This run uses the IHP SG13G2 PDK with a modified .lib file. The gates' delay, capacitance and power values were changed, so the results differ from those of the original IHP SG13G2. The other PDK files (.lef, .gds, wire RC) are unchanged.

$ cat src/rtl/alu_sequencer.sv
// Two-entry instruction FIFO feeding an IDLE/ISSUE/HALT sequencer that drives ALU datapath controls.
// Optional skip-on-zero (SKZ) support is compiled in when ALU_SEQUENCER_SKZ_EN is defined.
module alu_sequencer (
    input  logic        clk,
    input  logic        rst,
    input  logic        instr_valid,
    input  logic [15:0] instr_data,
    output logic        instr_ready,
    input  logic        zero,
    input  logic        resume,
    output logic [3:0]  read_reg1,
    output logic [3:0]  read_reg2,
    output logic [3:0]  write_reg,
    output logic [2:0]  alu_ctrl,
    output logic        reg_write,
    output logic        halted,
    output logic [7:0]  issue_count
);

    localparam logic [1:0] ST_IDLE  = 2'd0;
    localparam logic [1:0] ST_ISSUE = 2'd1;
    localparam logic [1:0] ST_HALT  = 2'd2;

    localparam logic [2:0] OP_SKZ  = 3'b001;
    localparam logic [2:0] OP_HALT = 3'b111;

    logic [1:0]  state;
    logic [1:0]  state_next;
    logic [15:0] fifo_mem [0:1];
    logic        rd_ptr;
    logic        wr_ptr;
    logic [1:0]  fifo_count;
    logic [1:0]  fifo_count_next;
    logic        push;
    logic        pop;
    logic [15:0] head;
    logic        head_is_alu;
    logic        head_is_halt;
    logic        skip_now;
    logic        do_write;
    logic        zero_flag;

    assign head         = fifo_mem[rd_ptr];
    assign head_is_alu  = ~head[15];
    assign head_is_halt = head[15] && (head[14:12] == OP_HALT);
    assign instr_ready  = (fifo_count != 2'd2);
    assign push         = instr_valid && instr_ready;
    assign pop          = (state == ST_ISSUE);
    assign do_write     = (state == ST_ISSUE) && head_is_alu && !skip_now;

    // Datapath controls are gated so they only carry head fields during a real write-back.
    assign reg_write = do_write;
    assign write_reg = do_write ? head[11:8]  : 4'd0;
    assign read_reg1 = do_write ? head[7:4]   : 4'd0;
    assign read_reg2 = do_write ? head[3:0]   : 4'd0;
    assign alu_ctrl  = do_write ? head[14:12] : 3'd0;
    assign halted    = (state == ST_HALT);

`ifdef ALU_SEQUENCER_SKZ_EN
    logic skip_pending;
    logic head_is_skz;

    assign head_is_skz = head[15] && (head[14:12] == OP_SKZ);
    assign skip_now    = skip_pending;

    // Arm on a taken SKZ; the next instruction popped (whatever it is) consumes the skip.
    always_ff @(posedge clk or posedge rst) begin
        if (rst) begin
            skip_pending <= 1'b0;
        end else if (state == ST_ISSUE) begin
            if (skip_pending) begin
                skip_pending <= 1'b0;
            end else if (head_is_skz && zero_flag) begin
                skip_pending <= 1'b1;
            end else begin
                skip_pending <= 1'b0;
            end
        end else begin
            skip_pending <= skip_pending;
        end
    end
`else
    assign skip_now = 1'b0;
`endif

    // Occupancy after this edge; a pop from a full FIFO frees space only from the next cycle.
    always_comb begin
        fifo_count_next = fifo_count;
        case ({push, pop})
            2'b10:   fifo_count_next = fifo_count + 2'd1;
            2'b01:   fifo_count_next = fifo_count - 2'd1;
            default: fifo_count_next = fifo_count;
        endcase
    end

    // Next-state logic.
    always_comb begin
        state_next = state;
        case (state)
            ST_IDLE: begin
                if (fifo_count != 2'd0) begin
                    state_next = ST_ISSUE;
                end else begin
                    state_next = ST_IDLE;
                end
            end
            ST_ISSUE: begin
                if (head_is_halt && !skip_now) begin
                    state_next = ST_HALT;
                end else if (fifo_count_next != 2'd0) begin
                    state_next = ST_ISSUE;
                end else begin
                    state_next = ST_IDLE;
                end
            end
            ST_HALT: begin
                if (resume) begin
                    state_next = ST_IDLE;
                end else begin
                    state_next = ST_HALT;
                end
            end
            default: state_next = ST_IDLE;
        endcase
    end

    // FIFO storage and pointers.
    always_ff @(posedge clk or posedge rst) begin
        if (rst) begin
            fifo_mem[0] <= 16'd0;
            fifo_mem[1] <= 16'd0;
            rd_ptr      <= 1'b0;
            wr_ptr      <= 1'b0;
            fifo_count  <= 2'd0;
        end else begin
            if (push) begin
                fifo_mem[wr_ptr] <= instr_data;
                wr_ptr           <= ~wr_ptr;
            end else begin
                wr_ptr <= wr_ptr;
            end
            if (pop) begin
                rd_ptr <= ~rd_ptr;
            end else begin
                rd_ptr <= rd_ptr;
            end
            fifo_count <= fifo_count_next;
        end
    end

    // Sequencer state, zero flag capture and issue counter.
    always_ff @(posedge clk or posedge rst) begin
        if (rst) begin
            state       <= ST_IDLE;
            zero_flag   <= 1'b0;
            issue_count <= 8'd0;
        end else begin
            state <= state_next;
            if (do_write) begin
                zero_flag   <= zero;
                issue_count <= issue_count + 8'd1;
            end else begin
                zero_flag   <= zero_flag;
                issue_count <= issue_count;
            end
        end
    end

endmodule
$ cat config.mk
export PLATFORM = ihp-sg13g2
export DESIGN_NAME = alu_sequencer
export DESIGN_NICKNAME = d
export VERILOG_FILES = /design/src/rtl/alu_sequencer.sv
export SDC_FILE = /design/constraint.sdc
export NUM_CORES = 1
export LEC_CHECK = 0
export ABC_CLOCK_PERIOD_IN_PS = 1100
export BUFFER_PORTS_ARGS = -buffer_cell sg13g2_buf_2
export CAP_MARGIN = 20
export CORE_UTILIZATION = 49
export DETAILED_ROUTE_END_ITERATION = 8
export HOLD_SLACK_MARGIN = 0.05
export LIB_FILES = /design/modified/sg13g2_stdcell_typ_1p20V_25C.lib
export PLACE_DENSITY_LB_ADDON = 0.12
export SYNTH_ARGS = -nofsm -noshare
export SYNTH_HDL_FRONTEND = slang
export SYNTH_SLANG_ARGS = --single-unit
$ cat constraint.sdc
create_clock -name clk -period 1.1 [get_ports clk]
set_clock_uncertainty 0.1 [all_clocks]
set_input_delay 0 -clock clk [delete_from_list [all_inputs] [get_ports clk]]
set_output_delay 0 -clock clk [all_outputs]
set_load 0.1 [all_outputs]
$ cat ihp-sg13g2_excerpts/config.mk
# Excerpt of ihp-sg13g2/config.mk
# A value set with ?= is a default, which the design's own settings replace.
export DONT_USE_CELLS += \
sg13g2_lgcp_1 \
sg13g2_sighold \
sg13g2_slgcp_1 \
sg13g2_dfrbp_2
export IO_PLACER_V ?= Metal2
export IO_PLACER_H ?= Metal3
export MIN_ROUTING_LAYER    ?= Metal2
export MAX_ROUTING_LAYER    ?= Metal5
$ cat ihp-sg13g2_excerpts/tech.lef
# Excerpt of ihp-sg13g2/lef/sg13g2_tech.lef
LAYER Metal2
  TYPE ROUTING ;
  DIRECTION VERTICAL ;
  PITCH 0.48 ;
  WIDTH 0.20 ;
END Metal2
LAYER Metal3
  TYPE ROUTING ;
  DIRECTION HORIZONTAL ;
  PITCH 0.42 ;
  WIDTH 0.20 ;
END Metal3
LAYER Metal4
  TYPE ROUTING ;
  DIRECTION VERTICAL ;
  PITCH 0.48 ;
  WIDTH 0.20 ;
END Metal4
LAYER Metal5
  TYPE ROUTING ;
  DIRECTION HORIZONTAL ;
  PITCH 0.42 ;
  WIDTH 0.20 ;
END Metal5
# Excerpt of ihp-sg13g2/lef/sg13g2_stdcell.lef
SITE CoreSite
  CLASS CORE ;
  SIZE 0.48 BY 3.78 ;
END CoreSite
$ cat ihp-sg13g2_excerpts/setRC.tcl
# Excerpt of ihp-sg13g2/setRC.tcl
# Resistance in kohm and capacitance in pF, per um of wire. Final timing uses extracted values instead.
set_layer_rc -layer Metal2 -resistance 2.53519E-03 -capacitance 1.69121E-04
set_layer_rc -layer Metal3 -resistance 1.54329E-03 -capacitance 1.82832E-04
set_layer_rc -layer Metal4 -resistance 6.31424E-04 -capacitance 1.66454E-04
set_layer_rc -layer Metal5 -resistance 6.84051E-04 -capacitance 8.57431E-05
set_wire_rc -signal -resistance 2.07259E-03 -capacitance 1.73072E-04
set_wire_rc -clock -resistance 2.48603E-03 -capacitance 1.44812E-04
$ cat ihp-sg13g2_excerpts/modified/cells.lib
/* modified .lib: these are not the original PDK's values */
/* Excerpt of the modified library that the flow read. Cells: for some kinds of gate, the type with
   the most instances after synthesis of run 1. It also covers part of the worst setup path after
   layout of run 1. Delay tables are given for some arcs of that path, cut to the rows and columns
   near its slews and loads. Where several tables fit an arc's edges, the slowest sets its delay;
   tables that set no delay on this path are left out. The other tables are samples, cut to their
   first index points. Other cells, attributes and tables are omitted. */
/* /design/modified/sg13g2_stdcell_typ_1p20V_25C.lib (modified) */
library (sg13g2_stdcell_typ_1p20V_25C) {
  delay_model : table_lookup;
  capacitive_load_unit (1,pf);
  leakage_power_unit : "1pW";
  time_unit : "1ns";
  voltage_unit : "1V";
  nom_voltage : 1.2;
  power_lut_template (POWER_7x7ds1) {
    variable_1 : input_transition_time;
    variable_2 : total_output_net_capacitance;
  }
  lu_table_template (TIMING_DELAY_7x7ds1) {
    variable_1 : input_net_transition;
    variable_2 : total_output_net_capacitance;
  }
  power_lut_template (passive_POWER_7x1ds1) {
    variable_1 : input_transition_time;
  }
  cell (sg13g2_a21oi_1) {
    area : 9.072;
    cell_leakage_power : 112.187;
    pin (Y) {
      direction : "output";
      function : "!((A1*A2)+B1)";
      timing () {
        related_pin : "A1";
        timing_sense : negative_unate;
        timing_type : combinational;
        cell_rise (TIMING_DELAY_7x7ds1) {
          index_1 ("0.0186, 0.0966, 0.174");
          index_2 ("0.001, 0.0234");
          values ( \
            "0.0497248, 0.189425", \
            "0.0770067, 0.223832", \
            "0.0919408, 0.252759" \
          );
        }
      }
    }
    pin (A1) {
      direction : "input";
      capacitance : 0.0037674;
      rise_capacitance : 0.0037324;
      fall_capacitance : 0.0038024;
    }
    pin (A2) {
      direction : "input";
      capacitance : 0.00381186;
      rise_capacitance : 0.00386977;
      fall_capacitance : 0.00375395;
    }
    pin (B1) {
      direction : "input";
      capacitance : 0.00359786;
      rise_capacitance : 0.003686;
      fall_capacitance : 0.00350974;
    }
  }
  cell (sg13g2_and2_1) {
    area : 9.072;
    cell_leakage_power : 187.15;
    pin (X) {
      direction : "output";
      function : "(A*B)";
      timing () {
        related_pin : "A";
        timing_sense : positive_unate;
        timing_type : combinational;
        cell_rise (TIMING_DELAY_7x7ds1) {
          index_1 ("0.0186, 0.0966, 0.174");
          index_2 ("0.001, 0.0234");
          values ( \
            "0.0623196, 0.126977", \
            "0.092578, 0.15815", \
            "0.112434, 0.178783" \
          );
        }
      }
    }
    pin (A) {
      direction : "input";
      capacitance : 0.00340703;
      rise_capacitance : 0.00340946;
      fall_capacitance : 0.00340459;
    }
    pin (B) {
      direction : "input";
      capacitance : 0.0033984;
      rise_capacitance : 0.00346993;
      fall_capacitance : 0.00332687;
    }
  }
  cell (sg13g2_buf_1) {
    area : 7.2576;
    cell_leakage_power : 90.4599;
    pin (X) {
      direction : "output";
      function : "A";
    }
    pin (A) {
      direction : "input";
      capacitance : 0.00289714;
      rise_capacitance : 0.00293469;
      fall_capacitance : 0.00285958;
    }
  }
  cell (sg13g2_buf_16) {
    area : 45.36;
    pin (X) {
      direction : "output";
      function : "A";
      timing () {
        related_pin : "A";
        timing_sense : positive_unate;
        timing_type : combinational;
        cell_rise (TIMING_DELAY_7x7ds1) {
          index_1 ("0.0966, 0.174");
          index_2 ("0.001, 0.3744");
          values ( \
            "0.074888, 0.135021", \
            "0.0944208, 0.156166" \
          );
        }
      }
    }
    pin (A) {
      direction : "input";
      capacitance : 0.0218239;
      rise_capacitance : 0.0221898;
      fall_capacitance : 0.0214579;
    }
  }
  cell (sg13g2_buf_4) {
    area : 14.5152;
    pin (X) {
      direction : "output";
      function : "A";
      timing () {
        related_pin : "A";
        timing_sense : positive_unate;
        timing_type : combinational;
        cell_fall (TIMING_DELAY_7x7ds1) {
          index_1 ("0.0186, 0.0966");
          index_2 ("0.001, 0.0936");
          values ( \
            "0.0499557, 0.101317", \
            "0.0798761, 0.132044" \
          );
        }
      }
    }
    pin (A) {
      direction : "input";
      capacitance : 0.00473875;
      rise_capacitance : 0.00493978;
      fall_capacitance : 0.00453774;
    }
  }
  cell (sg13g2_dfrbpq_1) {
    area : 48.9888;
    cell_leakage_power : 413.518;
    pin (Q) {
      direction : "output";
      function : "IQ";
      timing () {
        related_pin : "CLK";
        timing_sense : non_unate;
        timing_type : rising_edge;
        cell_rise (TIMING_DELAY_7x7ds1) {
          index_1 ("0.0186, 0.0966");
          index_2 ("0.0234, 0.039, 0.0648");
          values ( \
            "0.152874, 0.182762, 0.232352", \
            "0.179194, 0.209162, 0.258506" \
          );
        }
      }
    }
    pin (CLK) {
      direction : "input";
      capacitance : 0.00324053;
      rise_capacitance : 0.00347414;
      fall_capacitance : 0.00296797;
      internal_power () {
        rise_power (passive_POWER_7x1ds1) {
          index_1 ("0.0186, 0.0966, 0.174");
          values ( \
            "0.0167911, 0.016204, 0.0162441" \
          );
        }
      }
    }
    pin (D) {
      direction : "input";
      capacitance : 0.00166096;
      rise_capacitance : 0.00164915;
      fall_capacitance : 0.00167277;
    }
    pin (RESET_B) {
      direction : "input";
      capacitance : 0.00595139;
      rise_capacitance : 0.00596301;
      fall_capacitance : 0.0059417;
    }
    ff (IQ,IQN) {
      clear : "RESET_B'";
      clocked_on : "CLK";
      next_state : "D";
    }
  }
  cell (sg13g2_inv_1) {
    area : 5.4432;
    cell_leakage_power : 71.1936;
    pin (Y) {
      direction : "output";
      function : "!(A)";
      timing () {
        related_pin : "A";
        timing_sense : negative_unate;
        timing_type : combinational;
        cell_rise (TIMING_DELAY_7x7ds1) {
          index_1 ("0.0186, 0.0966");
          index_2 ("0.001, 0.0234");
          values ( \
            "0.0213873, 0.0882928", \
            "0.0414267, 0.132474" \
          );
        }
      }
    }
    pin (A) {
      direction : "input";
      capacitance : 0.00298215;
      rise_capacitance : 0.00303597;
      fall_capacitance : 0.00292834;
    }
  }
  cell (sg13g2_mux2_1) {
    area : 18.144;
    cell_leakage_power : 192.144;
    pin (X) {
      direction : "output";
      function : "(!S*A0)+(S*A1)";
      timing () {
        related_pin : "S";
        timing_sense : negative_unate;
        timing_type : combinational;
        when : "(A0 * !A1)";
        cell_fall (TIMING_DELAY_7x7ds1) {
          index_1 ("0.0186, 0.0966");
          index_2 ("0.001, 0.0234, 0.039");
          values ( \
            "0.098411, 0.145326, 0.170976", \
            "0.122114, 0.168978, 0.194715" \
          );
        }
      }
      internal_power () {
        related_pin : "S";
        rise_power (POWER_7x7ds1) {
          index_1 ("0.0186, 0.0966");
          index_2 ("0.001, 0.0234");
          values ( \
            "0.00744295, 0.00775504", \
            "0.00736805, 0.00766432" \
          );
        }
      }
    }
    pin (A0) {
      direction : "input";
      capacitance : 0.00297519;
      rise_capacitance : 0.00302062;
      fall_capacitance : 0.00292975;
    }
    pin (A1) {
      direction : "input";
      capacitance : 0.00308653;
      rise_capacitance : 0.00313178;
      fall_capacitance : 0.00304128;
    }
    pin (S) {
      direction : "input";
      capacitance : 0.00540383;
      rise_capacitance : 0.00545335;
      fall_capacitance : 0.00535431;
    }
  }
  cell (sg13g2_nand2_1) {
    area : 7.2576;
    cell_leakage_power : 112.931;
    pin (Y) {
      direction : "output";
      function : "!(A*B)";
    }
    pin (A) {
      direction : "input";
      capacitance : 0.00360741;
      rise_capacitance : 0.00365955;
      fall_capacitance : 0.00355528;
    }
    pin (B) {
      direction : "input";
      capacitance : 0.00372265;
      rise_capacitance : 0.00387004;
      fall_capacitance : 0.00357525;
    }
  }
  cell (sg13g2_nand2b_2) {
    area : 14.5152;
    pin (Y) {
      direction : "output";
      function : "!(!A_N*B)";
      timing () {
        related_pin : "A_N";
        timing_sense : positive_unate;
        timing_type : combinational;
        cell_fall (TIMING_DELAY_7x7ds1) {
          index_1 ("0.0186, 0.0966");
          index_2 ("0.001, 0.0468");
          values ( \
            "0.0597917, 0.133645", \
            "0.0868948, 0.160908" \
          );
        }
      }
    }
    pin (A_N) {
      direction : "input";
      capacitance : 0.0027496;
      rise_capacitance : 0.00279011;
      fall_capacitance : 0.0027091;
    }
    pin (B) {
      direction : "input";
      capacitance : 0.00701958;
      rise_capacitance : 0.00713547;
      fall_capacitance : 0.00690367;
    }
  }
  cell (sg13g2_nor2_2) {
    area : 10.8864;
    pin (Y) {
      direction : "output";
      function : "!(A+B)";
      timing () {
        related_pin : "B";
        timing_sense : negative_unate;
        timing_type : combinational;
        cell_rise (TIMING_DELAY_7x7ds1) {
          index_1 ("0.0186, 0.0966");
          index_2 ("0.001, 0.0234, 0.039, 0.0648");
          values ( \
            "0.0264018, 0.0844196, 0.123229, 0.186797", \
            "0.0438472, 0.113256, 0.152936, 0.21695" \
          );
        }
      }
    }
    pin (A) {
      direction : "input";
      capacitance : 0.00603545;
      rise_capacitance : 0.0059879;
      fall_capacitance : 0.006083;
    }
    pin (B) {
      direction : "input";
      capacitance : 0.00582849;
      rise_capacitance : 0.00598116;
      fall_capacitance : 0.00567581;
    }
  }
  cell (sg13g2_nor2b_1) {
    area : 9.072;
    cell_leakage_power : 119.837;
    pin (Y) {
      direction : "output";
      function : "!(A+!B_N)";
    }
    pin (A) {
      direction : "input";
      capacitance : 0.00304042;
      rise_capacitance : 0.00311728;
      fall_capacitance : 0.00296356;
    }
    pin (B_N) {
      direction : "input";
      capacitance : 0.00235657;
      rise_capacitance : 0.00238798;
      fall_capacitance : 0.00232517;
    }
  }
  cell (sg13g2_o21ai_1) {
    area : 9.072;
    cell_leakage_power : 135.505;
    pin (Y) {
      direction : "output";
      function : "!((A1+A2)*B1)";
      timing () {
        related_pin : "A1";
        timing_sense : negative_unate;
        timing_type : combinational;
        cell_rise (TIMING_DELAY_7x7ds1) {
          index_1 ("0.0186, 0.0966");
          index_2 ("0.001, 0.0234");
          values ( \
            "0.0427786, 0.143121", \
            "0.0610229, 0.16386" \
          );
        }
      }
    }
    pin (A1) {
      direction : "input";
      capacitance : 0.00384357;
      rise_capacitance : 0.00394917;
      fall_capacitance : 0.00373797;
    }
    pin (A2) {
      direction : "input";
      capacitance : 0.00380828;
      rise_capacitance : 0.0040214;
      fall_capacitance : 0.00359517;
    }
    pin (B1) {
      direction : "input";
      capacitance : 0.00365898;
      rise_capacitance : 0.00376157;
      fall_capacitance : 0.00355639;
    }
  }
  cell (sg13g2_xnor2_1) {
    area : 14.5152;
    cell_leakage_power : 292.15;
    pin (Y) {
      direction : "output";
      function : "!(A^B)";
      timing () {
        related_pin : "A";
        timing_sense : non_unate;
        timing_type : combinational;
        cell_rise (TIMING_DELAY_7x7ds1) {
          index_1 ("0.0186, 0.0966, 0.174");
          index_2 ("0.001, 0.0234");
          values ( \
            "0.0527642, 0.180823", \
            "0.0794797, 0.212026", \
            "0.0960758, 0.238976" \
          );
        }
      }
      internal_power () {
        related_pin : "B";
        rise_power (POWER_7x7ds1) {
          index_1 ("0.0186, 0.0966, 0.174");
          index_2 ("0.001, 0.0234");
          values ( \
            "0.00644327, 0.0064165", \
            "0.00617015, 0.00629785", \
            "0.00617467, 0.00630914" \
          );
        }
      }
    }
    pin (A) {
      direction : "input";
      capacitance : 0.00702724;
      rise_capacitance : 0.00706873;
      fall_capacitance : 0.00698575;
    }
    pin (B) {
      direction : "input";
      capacitance : 0.00636039;
      rise_capacitance : 0.00638701;
      fall_capacitance : 0.00633376;
    }
  }
}
# results with the modified .lib
Use of the excerpt's cells after synthesis of run 1
{"cell_type": "dfrbpq_1", "count": 46, "area_um2": 2253.5}
{"cell_type": "mux2_1", "count": 33, "area_um2": 598.8}
{"cell_type": "nor2b_1", "count": 19, "area_um2": 172.4}
{"cell_type": "a21oi_1", "count": 17, "area_um2": 154.2}
{"cell_type": "xnor2_1", "count": 12, "area_um2": 174.2}
{"cell_type": "nand2_1", "count": 6, "area_um2": 43.5}
{"cell_type": "buf_1", "count": 4, "area_um2": 29.0}
{"cell_type": "inv_1", "count": 4, "area_um2": 21.8}
{"cell_type": "buf_4", "count": 2, "area_um2": 29.0}
{"cell_type": "and2_1", "count": 2, "area_um2": 18.1}
{"cell_type": "nand2b_2", "count": 1, "area_um2": 14.5}
{"cell_type": "nor2_2", "count": 1, "area_um2": 10.9}
{"cell_type": "o21ai_1", "count": 1, "area_um2": 9.1}
{"cell_type": "other types (11)", "count": 33, "area_um2": 303.0}
{"cell_type": "all cells", "count": 181, "area_um2": 3832.0}

Worst setup path after layout of run 1, arc by arc
Loads are pin plus wire capacitance. Wire resistance can move a delay away from a plain table lookup.
{"block": "layout_launch", "path_kind": "reg-to-output", "launch_clock_arrival_ns": 0.1816}
{"cell_type": "dfrbpq_1", "arc": "CLK->Q", "edge_in_out": "rise->rise", "wire_delay_in_ns": 0.0000, "input_transition_ns": 0.0369, "load_pF": 0.0310, "cell_delay_ns": 0.1734}
{"cell_type": "mux2_1", "arc": "S->X", "edge_in_out": "rise->fall", "wire_delay_in_ns": 0.0003, "input_transition_ns": 0.0907, "load_pF": 0.0108, "cell_delay_ns": 0.1408}
{"cell_type": "nand2b_2", "arc": "A_N->Y", "edge_in_out": "fall->fall", "wire_delay_in_ns": 0.0001, "input_transition_ns": 0.0399, "load_pF": 0.0350, "cell_delay_ns": 0.1219}
{"cell_type": "buf_4", "arc": "A->X", "edge_in_out": "fall->fall", "wire_delay_in_ns": 0.0005, "input_transition_ns": 0.0881, "load_pF": 0.0734, "cell_delay_ns": 0.1166}
{"cell_type": "nor2_2", "arc": "B->Y", "edge_in_out": "fall->rise", "wire_delay_in_ns": 0.0006, "input_transition_ns": 0.0570, "load_pF": 0.0266, "cell_delay_ns": 0.1066}
{"cell_type": "buf_16", "arc": "A->X", "edge_in_out": "rise->rise", "wire_delay_in_ns": 0.0003, "input_transition_ns": 0.1071, "load_pF": 0.1098, "cell_delay_ns": 0.0937}
{"block": "layout_capture", "arrival_ns": 0.9394, "t_required_ns": 1.0000, "slack_ns": 0.0606}

# results with the modified .lib
==> flow_metrics.env, run 1 <==
export IMPL_crit_path_start_kind="register"
export IMPL_mappedNetlistNets=202
export IMPL_grt_pass1_wl_mm=11.2
export IMPL_cp_arrival_ps=940
export IMPL_maxCapViolCount=0
export IMPL_mappedNetlistArea_mm2=0.00383
export IMPL_synthXorXnorAreaFrac_pct=4.92
export IMPL_diodes=0
export IMPL_path_clk_slew_ps=40
export IMPL_hold_viol=0
export IMPL_grt_max_degree=9
export IMPL_setup_viol=0
export IMPL_start_util_pct=50.2
export IMPL_ios=47
export IMPL_yosysWarnings=1
export IMPL_cts_tree="done"
export IMPL_final_common_cell="dfrbpq_1"
export IMPL_nWellTaps=0
export IMPL_setup_ws_ps=60.6
export IMPL_dpl_hpwl_mm=5.38
export IMPL_drtPass1Iterations=4
export IMPL_cp_slowest_cell="dfrbpq_1"
export IMPL_post_place_ws_ps=94.1
export IMPL_fmax_ghz=0.962
export IMPL_power_density_mw_per_mm2=2120
export IMPL_ant_nets=0
export IMPL_drc=0
export IMPL_fp_dieW_um=123
export IMPL_clock_latency_ps=180
export IMPL_leakagePower_nw=167
export IMPL_cpPeakStageDelay_ps=170
export IMPL_yosysTopAreaCellShare_pct=58.8
export IMPL_synth_mux_area_share_pct=15.6
export IMPL_routed_wl_metal4_um=120
export IMPL_wl_metal3_mm=2.77
export IMPL_cts_inserted_buffers=9
export IMPL_critPathCaptureType="primary output"
export IMPL_fp_dieH_um=123
export IMPL_dieArea_mm2=0.0152
export IMPL_synth_seq_area_share_pct=58.8
export IMPL_critical_path_max_fanout=8
export IMPL_drv_fanout=0
export IMPL_fin_crit_sh_pct=94.5
export IMPL_cp_required_ps=1000
export IMPL_hp_class="register to register"
export IMPL_yosys_area_share_simple_pct=13.1
export IMPL_cts_root_buf="buf_4"
export IMPL_antenna_found_initial=0
export IMPL_regArea_mm2=0.00225
export IMPL_ys_seq_elements=46
export IMPL_maxSlewViolCount=0
export IMPL_synth_top_area_cell="dfrbpq_1"
export IMPL_tns_ps=0
export IMPL_ys_types=24
export IMPL_dp_cells=239
export IMPL_drt_iter0_markers=86
export IMPL_gp_congestion=0.495
export IMPL_cts_htree_levels=3
export IMPL_multiInputGateArea_mm2=0.00154
export IMPL_fillCellCount=323
export IMPL_rows=23
export IMPL_core_area_mm2=0.00764
export IMPL_first_global_vias=1653
export IMPL_path_cells="mux2_1 -> nand2b_2 -> buf_4 -> nor2_2 -> buf_16"
export IMPL_synth_area_per_cell_um2=21.2
export IMPL_wl_per_cell_um=26.3
export IMPL_layout_common_cells="dfrbpq_1 (46), buf_2 (35), mux2_1 (33), dlygate4sd3_1 (20), nor2b_1 (18)"
export IMPL_worstMarginPinSlew_ps=206
export IMPL_routed_via_density=5.69
export IMPL_max_slew_margin_rel_pct=91.8
export IMPL_grt_overflow=0
export IMPL_peakVddDrop_mv=13.8
export IMPL_synth_comb_area_leader="multiplexers"
export IMPL_metal2Wirelength_mm=4.20
export IMPL_post_route_util_pct=71.7
export IMPL_layout_drive_gt1_share_pct=31.1
export IMPL_cts_buffer_depth=2
export IMPL_port_buffer_count=45
export IMPL_top_layer="Metal4"
export IMPL_criticalPathCategory="register to primary output"
export IMPL_synth_compound_area_share_pct=4.97
export IMPL_synth_area_leaders="dfrbpq_1 (59%), mux2_1 (16%), xnor2_1 (4.5%), nor2b_1 (4.5%), a21oi_1 (4.0%)"
export IMPL_areaGrowthSynthToFinish_pct=42.9
export IMPL_power_mw=11.6
export IMPL_final_min_clock_period_ps=1040
export IMPL_wl_mm=7.09
export IMPL_syn_inst=181
export IMPL_status="finished clean"
export IMPL_grt_usage_pct=6.58
export IMPL_fin_cells=270
export IMPL_layout_nets=291
export IMPL_cts_sinks=46
export IMPL_vias=1537
[flip-flops by register name, summed over array words and instances, names as in the netlist]
register,flops
wr_ptr,1
fifo_mem,32
issue_count,8
state,2
rd_ptr,1
fifo_count,2
[where the power goes]
group | switching, mW | internal, mW
Combinational | 2.96 | 2.37
Clock | 0.390 | 0.347
Sequential | 0.408 | 5.14
Total | 3.76 | 7.85
[path summary, 6_finish.rpt]
check / slack, ps / from / depth (start not counted) / endpoint
max: 60 / rd_ptr$_DFFE_PP0P_ / 5 / read_reg2[3]
min: 120 / fifo_mem[24]$_DFFE_PP0P_ / 1 / fifo_mem[24]$_DFFE_PP0P_
max reg2reg: 90 / fifo_count[0]$_DFF_PP0_ / 4 / fifo_mem[3]$_DFFE_PP0P_
min reg2reg: 120 / fifo_mem[24]$_DFFE_PP0P_ / 1 / fifo_mem[24]$_DFFE_PP0P_
max in group asynchronous: 320 / rst / 5 / fifo_mem[19]$_DFFE_PP0P_
min in group asynchronous: 270 / rst / 3 / fifo_mem[11]$_DFFE_PP0P_
[final cells by class]
cell class                      count  area share [%]
Inverter                            4           0.431
Sequential cell                    46            41.2
Multi-Input combinational cell    123            28.2
Clock buffer                       11            2.72
Timing Repair Buffer               86            27.5
[repair_timing]
action | CTS | global route
endpoints found under the setup margin | 15 | 15
setup buffers | 0 | 0
resized for setup | 10 | 12
gates cloned | 0 | 0
pin swaps | 0 | 3
endpoints found under the hold margin | 44 | 0
hold buffers | 20 | 0
[routing by layer]
metal	up-vias	track usage (%)
Metal5	-	0
Metal4	0	0
Metal3	24	9.14
Metal2	687	18.4
Metal1	826	-
[cell usage after synthesis (all sizes together)]
| master | instances |
|---|---|
| a21o | 1 |
| a21oi | 17 |
| a221oi | 1 |
| and2 | 2 |
| and3 | 1 |
| buf | 8 |
| dfrbpq | 46 |
| inv | 4 |
| mux2 | 33 |
| nand2 | 6 |
| nand2b | 3 |
| nand3 | 3 |
| nand4 | 3 |
| nor2 | 16 |
| nor2b | 19 |
| nor3 | 4 |
| o21ai | 1 |
| xnor2 | 12 |
| xor2 | 1 |
[logic make-up (layout without fill, tap and decap cells)]
logic type / after synthesis / in the layout
simple gates: 57 / 57
mux: 33 / 33
buf+inv: 12 / 101
compound gates: 20 / 20
xor+xnor: 13 / 13
flops: 46 / 46
[stage by stage]
step / cell area, µm² / hold slack, ps
floorplan: 3850 / -10.1
global placement: 4920 / 42.9
detailed placement: 4920 / 45.2
CTS: 5430 / 120
global route: 5470 / 128
finish: 5470 / 119
[worst max-delay path, delay by kind of cell, from the launching register on]
family	cells	cell delay (ps)
simple gates	2	230
buf+inv	2	210
flops	1	170
mux	1	140
(Power assumes the default switching activity.)
==> run 2: changes to the inputs <==
--- a/config.mk
+++ b/config.mk
@@ -5,10 +5,12 @@
 export SDC_FILE = /design/constraint.sdc
 export NUM_CORES = 1
 export LEC_CHECK = 0
+export ABC_AREA = 1
 export ABC_CLOCK_PERIOD_IN_PS = 1100
 export BUFFER_PORTS_ARGS = -buffer_cell sg13g2_buf_2
 export CAP_MARGIN = 20
-export CORE_UTILIZATION = 49
+export CORE_UTILIZATION = 51
+export CTS_BUF_LIST = sg13g2_buf_8
 export DETAILED_ROUTE_END_ITERATION = 8
 export HOLD_SLACK_MARGIN = 0.05
 export LIB_FILES = /design/modified/sg13g2_stdcell_typ_1p20V_25C.lib
# results with the modified .lib
==> flow_metrics.env, run 2 <==
export IMPL_status="finished clean"
export IMPL_critPathCaptureType="register"
export IMPL_top_regs="fifo_mem (32), issue_count (8)"
export IMPL_fin_area_mm2=0.00566
export IMPL_antenna_found_initial=0
export IMPL_drt_iter0_markers=72
export IMPL_fin_crit_sh_pct=93.9
export IMPL_synth_top_area_cell="dfrbpq_1"
export IMPL_cts_inserted_buffers=9
export IMPL_drtPass1Iterations=4
export IMPL_fillCellCount=300
export IMPL_cts_buffer_depth=2
export IMPL_busiest_layer="Metal2"
export IMPL_synth_area_per_cell_um2=15.8
export IMPL_power_density_mw_per_mm2=2020
export IMPL_regMostFlops="fifo_mem"
export IMPL_final_min_clock_period_ps=1030
export IMPL_mappedNetlistNets=272
export IMPL_first_global_vias=1899
export IMPL_rr_startpoint="fifo_count[0]$_DFF_PP0_"
export IMPL_diodes=0
export IMPL_cts_root_buf="buf_8"
export IMPL_r2r_slack_ps=70
export IMPL_wl_mm=7.03
export IMPL_clock_latency_ps=140
export IMPL_maxSlewViolCount=0
export IMPL_rows=22
export IMPL_yosys_top_cells_count="nand2_1 (82), dfrbpq_1 (46), o21ai_1 (37)"
export IMPL_grt_util_metal3_pct=10.0
export IMPL_use_metal4_pct=0
export IMPL_yosysWarnings=1
export IMPL_dp_cells=309
export IMPL_largest_reg_flops=32
export IMPL_yosysTopAreaCellShare_pct=56.9
export IMPL_grt_max_degree=9
export IMPL_cts_htree_levels=3
export IMPL_grt_pass1_wl_mm=11.5
export IMPL_maxCapViolCount=0
export IMPL_ant_nets=0
export IMPL_fmax_ghz=0.968
export IMPL_critical_path_max_fanout=7
export IMPL_vias=1821
export IMPL_rsz0062_at_grt="false"
export IMPL_worst_r2r_cell_count=8
export IMPL_synth_seq_area_share_pct=56.9
export IMPL_fp_dieW_um=123
export IMPL_cts_tree="done"
export IMPL_ios=47
export IMPL_mappedNetlistArea_mm2=0.00396
export IMPL_layout_drive_gt1_share_pct=24.9
export IMPL_areaGrowthSynthToFinish_pct=43.0
export IMPL_synth_most_common_cell="nand2_1"
export IMPL_tns_ps=0
export IMPL_grt_overflow=0
export IMPL_setup_viol=0
export IMPL_crit_path_start_kind="register"
export IMPL_postPlaceCellArea_mm2=0.00507
export IMPL_cp_required_ps=1070
export IMPL_core_area_mm2=0.00730
export IMPL_reg2reg_to="fifo_mem[3]$_DFFE_PP0P_"
export IMPL_gp_congestion=0.484
export IMPL_max_slew_margin_rel_pct=91.9
export IMPL_gr_usage_metal2_pct=17.4
export IMPL_cp_arrival_ps=1000
export IMPL_worstHoldStart="fifo_mem[13]$_DFFE_PP0P_"
export IMPL_wl_per_cell_um=20.3
export IMPL_hold_end="fifo_mem[13]$_DFFE_PP0P_"
export IMPL_metal2Wirelength_mm=4.00
export IMPL_dieArea_mm2=0.0152
export IMPL_routed_wl_metal4_um=106
export IMPL_ys_seq_elements=46
export IMPL_path_clk_slew_ps=30
export IMPL_hp_class="register to register"
export IMPL_layout_nets=362
export IMPL_synth_area_leaders="dfrbpq_1 (57%), nand2_1 (15%), o21ai_1 (8.5%), inv_1 (3.7%), a21oi_1 (2.7%)"
export IMPL_drv_fanout=0
export IMPL_dpl_hpwl_mm=5.24
export IMPL_leakagePower_nw=144
export IMPL_grt_usage_pct=6.63
export IMPL_criticalPathCategory="register to register"
export IMPL_hold_viol=0
export IMPL_fp_dieH_um=123
export IMPL_drc=0
export IMPL_worstMarginPinSlew_ps=203
export IMPL_peakVddDrop_mv=19.3
export IMPL_cts_sinks=46
export IMPL_syn_inst=251
export IMPL_nWellTaps=0
export IMPL_start_util_pct=54.2
export IMPL_port_buffer_count=45
export IMPL_post_route_util_pct=77.5
export IMPL_final_common_cell="nand2_1"
export IMPL_power_mw=11.4
export IMPL_ys_types=21
export IMPL_layout_common_cells="nand2_1 (81), dfrbpq_1 (45), o21ai_1 (37), buf_2 (34), inv_1 (32)"
export IMPL_wl_metal3_mm=2.92
export IMPL_routed_via_density=5.26
export IMPL_ys_flop_type="dfrbpq_1"
export IMPL_fin_cells=346
export IMPL_whs_path_depth=2
-- run 2: cell types whose count changed after synthesis, moves of 5 or more --
cell	previous run	this run
nor2_1	15	7
nand2_1	6	82
o21ai_1	1	37
mux2_1	33	0
xnor2_1	12	4
inv_1	4	27
a21oi_1	17	12
nor2b_1	19	2
-- run 2: stage by stage --
step,worst slack (ps),hold WS (ps)
after floorplan,-180,-9.92
after global placement,172,44.9
after detailed placement,139,53.3
after CTS,46.5,96.9
after global routing,8.01,103
final,66.8,95.6
-- run 2: kinds of logic (layout without fill, tap and decap cells) --
kind of cell	Yosys count	in the layout	synth area share, %
simple gates	109	109	21.4
compound gates	49	49	11.2
flops	46	46	56.9
buf+inv	40	135	7.93
xor+xnor	7	7	2.57
-- run 2: final cells by class --
class	instances	area, µm²	area share (%)
clock inverters	7	38.1	0.673
multi-input cells	165	1470	26.0
clock buffers	9	212	3.75
flip-flops and latches	46	2260	39.8
repair buffers	90	1510	26.7
inverters	29	172	3.04
-- run 2: metal layers --
| layer | part of all wire (%) | vias up |
|---|---|---|
| Metal1 | - | 1011 |
| Metal5 | 0 | - |
| Metal3 | 42 | 14 |
| Metal4 | 1.5 | 0 |
| Metal2 | 57 | 796 |
-- run 2: what timing repair did --
action,CTS,global route
setup endpoints to repair,0,5
endpoints found under the hold margin,40,0
hold buffers,20,0
resized for setup,0,3
setup buffers,0,1
-- run 2: how the worst max path moves through the flow --
stage                                  from                       end  slack (ps)  cells past startpoint
finish              fifo_count[0]$_DFF_PP0_   fifo_mem[3]$_DFFE_PP0P_          70                      8
CTS                      rd_ptr$_DFFE_PP0P_              write_reg[2]          50                      5
global route             rd_ptr$_DFFE_PP0P_              write_reg[3]           8                      6
detailed placement  fifo_count[0]$_DFF_PP0_  fifo_mem[20]$_DFFE_PP0P_         140                      8
floorplan                state[1]$_DFF_PP0_              read_reg1[0]        -180                      6
global placement    fifo_count[0]$_DFF_PP0_  fifo_mem[20]$_DFFE_PP0P_         170                      8
-- run 2: power breakdown --
| part | switching (mW) | internal (mW) | total (mW) |
|---|---|---|---|
| clock | 0.490 | 0.648 | 1.14 |
| sequential | 0.345 | 5.06 | 5.41 |
| combinational | 2.97 | 1.92 | 4.89 |
| total | 3.81 | 7.63 | 11.4 |
-- run 2: critical path, cell delays in order (launching register included) --
cell and delay (ps):
dfrbpq_1 130, inv_1 70, nand2_2 40, nand2_1 80, inv_2 60, nand2_2 90
nand2_1 50, o21ai_1 30, dlygate4sd3_1 300
==> run 3: changes to the inputs <==
==> constraint.sdc (replaced) <==
create_clock -name clk -period 1.1 [get_ports clk]
set_clock_uncertainty 0.1 [all_clocks]
set_input_delay 0.165 -clock clk [delete_from_list [all_inputs] [get_ports clk]]
set_output_delay 0.165 -clock clk [all_outputs]
set_load 0.1 [all_outputs]
# results with the modified .lib
==> flow_metrics.env, run 3 (synthesized netlist as in run 2, its figures left out) <==
export IMPL_areaGrowthSynthToFinish_pct=37.2
export IMPL_drt_iter0_markers=59
export IMPL_wl_per_cell_um=20.5
export IMPL_crit_path_start_kind="register"
export IMPL_r2r_slack_ps=160
export IMPL_setup_ws_ps=21.3
export IMPL_rsz0062_at_grt="true"
export IMPL_layout_common_cells="nand2_1 (80), dfrbpq_1 (43), o21ai_1 (37), buf_2 (32), buf_1 (29)"
export IMPL_layout_nets=353
export IMPL_path_clk_slew_ps=20
export IMPL_cp_slowest_cell="dfrbpq_2"
export IMPL_leakagePower_nw=152
export IMPL_fp_dieH_um=123
export IMPL_layout_drive_gt1_share_pct=27.1
export IMPL_cts_htree_levels=3
export IMPL_hp_class="input port to register"
export IMPL_critPathCaptureType="primary output"
export IMPL_maxCapViolCount=0
export IMPL_final_common_cell="nand2_1"
export IMPL_worst_r2r_cell_count=7
export IMPL_grt_overflow=0
export IMPL_grt_max_degree=9
export IMPL_worstMarginPinSlew_ps=172
export IMPL_metal2Wirelength_mm=3.91
export IMPL_routed_wl_metal4_um=61
export IMPL_cts_buffer_depth=2
export IMPL_top_layer="Metal4"
export IMPL_cp_arrival_ps=810
export IMPL_dieArea_mm2=0.0152
export IMPL_path_cells="inv_2 -> o21ai_1 -> nor2_2 -> inv_4 -> buf_8 -> a21oi_2 -> buf_16"
export IMPL_peakVddDrop_mv=17.8
export IMPL_post_place_ws_ps=112
export IMPL_vias=1739
export IMPL_hold_end="state[1]$_DFF_PP0_"
export IMPL_routed_via_density=5.24
export IMPL_criticalPathCategory="register to primary output"
export IMPL_ant_nets=0
export IMPL_drc=0
export IMPL_status="finished clean"
export IMPL_dp_cells=315
export IMPL_cts_sinks=46
export IMPL_reg2reg_to="fifo_mem[21]$_DFFE_PP0P_"
export IMPL_fmax_ghz=0.927
export IMPL_start_util_pct=54.2
export IMPL_first_global_vias=1762
export IMPL_antenna_found_initial=0
export IMPL_top_regs="fifo_mem (32), issue_count (8)"
export IMPL_ios=47
export IMPL_critical_path_max_fanout=7
export IMPL_worstHoldStart="resume"
export IMPL_wl_metal3_mm=2.84
export IMPL_cp_required_ps=830
export IMPL_gp_congestion=0.478
export IMPL_fin_cells=332
export IMPL_power_density_mw_per_mm2=2120
export IMPL_setup_viol=0
export IMPL_fp_dieW_um=123
export IMPL_max_slew_margin_rel_pct=93.1
export IMPL_final_min_clock_period_ps=1080
export IMPL_rows=22
export IMPL_nWellTaps=0
export IMPL_regMostFlops="fifo_mem"
export IMPL_cts_inserted_buffers=9
export IMPL_hold_viol=0
export IMPL_dpl_hpwl_mm=5.29
export IMPL_fin_crit_sh_pct=98.1
export IMPL_whs_path_depth=3
export IMPL_drv_fanout=0
export IMPL_grt_pass1_wl_mm=10.7
export IMPL_wl_mm=6.81
export IMPL_drtPass1Iterations=4
export IMPL_port_buffer_count=45
export IMPL_clock_latency_ps=140
export IMPL_diodes=0
export IMPL_cts_root_buf="buf_8"
export IMPL_core_area_mm2=0.00730
export IMPL_postCtsHoldBufs=0
export IMPL_cpPeakStageDelay_ps=130
export IMPL_largest_reg_flops=32
export IMPL_maxSlewViolCount=0
export IMPL_cts_tree="done"
export IMPL_grt_usage_pct=6.28
export IMPL_rr_startpoint="fifo_count[0]$_DFF_PP0_"
[run 3: cell types whose count changed in the layout (fill, tap and decap cells not counted), sizes merged]
cell and delta:
buf +11, dlygate4sd3 -20, inv -5
[run 3: cell type report]
cell class                 instances  area (µm²)
clock buffer                       9         212
clock inverter                     2        10.9
fill                             317        1870
inverter                          29         172
multi-input combinational        165        1480
sequential                        46        2260
timing repair buffer              81        1300
[run 3: metal layers]
metal   global-route usage, %  vias to the layer above
Metal5                      0                        -
Metal4                 0.0306                        0
Metal3                   9.49                       13
Metal2                   16.5                      740
Metal1                      -                      986
[run 3: where the power goes]
group	internal [mW]	switching, mW
Combinational	1.99	3.03
Clock	0.628	0.450
Sequential	5.08	0.351
Total	7.70	3.83
[run 3: worst max path at each step]
stage                                   from      endpoint  slack (ps)
finish              fifo_mem[31]$_DFFE_PP0P_  read_reg2[1]          20
global placement          rd_ptr$_DFFE_PP0P_  read_reg2[0]         130
detailed placement        rd_ptr$_DFFE_PP0P_  read_reg1[0]         110
global route              rd_ptr$_DFFE_PP0P_  read_reg1[0]         -40
CTS                       rd_ptr$_DFFE_PP0P_  write_reg[3]          10
floorplan                 state[1]$_DFF_PP0_  read_reg1[0]        -350
[run 3: critical path, delay by kind of cell, from the launching register on]
family,cells,cell delay (ps)
AO/OA/AOI/OAI,2,190
buffers and inverters,4,270
flip-flops,1,130
AND/OR/NAND/NOR,1,80
[run 3: through the flow]
step                      utilization, %  power, mW  hold slack [ps]  TNS (ps)  area (µm²)
after floorplan                        -       8.41             81.4     -4660        4060
after global placement              70.2       10.2             87.6         0        5130
after detailed placement            70.2       10.3             91.6         0        5130
after CTS                           73.6       11.5             59.4         0        5380
after global routing                74.4       11.9             66.3      -353        5430
final                               74.4       11.5             65.4         0        5430
[run 3: what timing repair did]
action | 4_1_cts | 5_1_grt
setup endpoints to repair | 9 | 15
pin swaps | 1 | 3
setup buffers | 2 | 4
gates resized for setup | 2 | 6
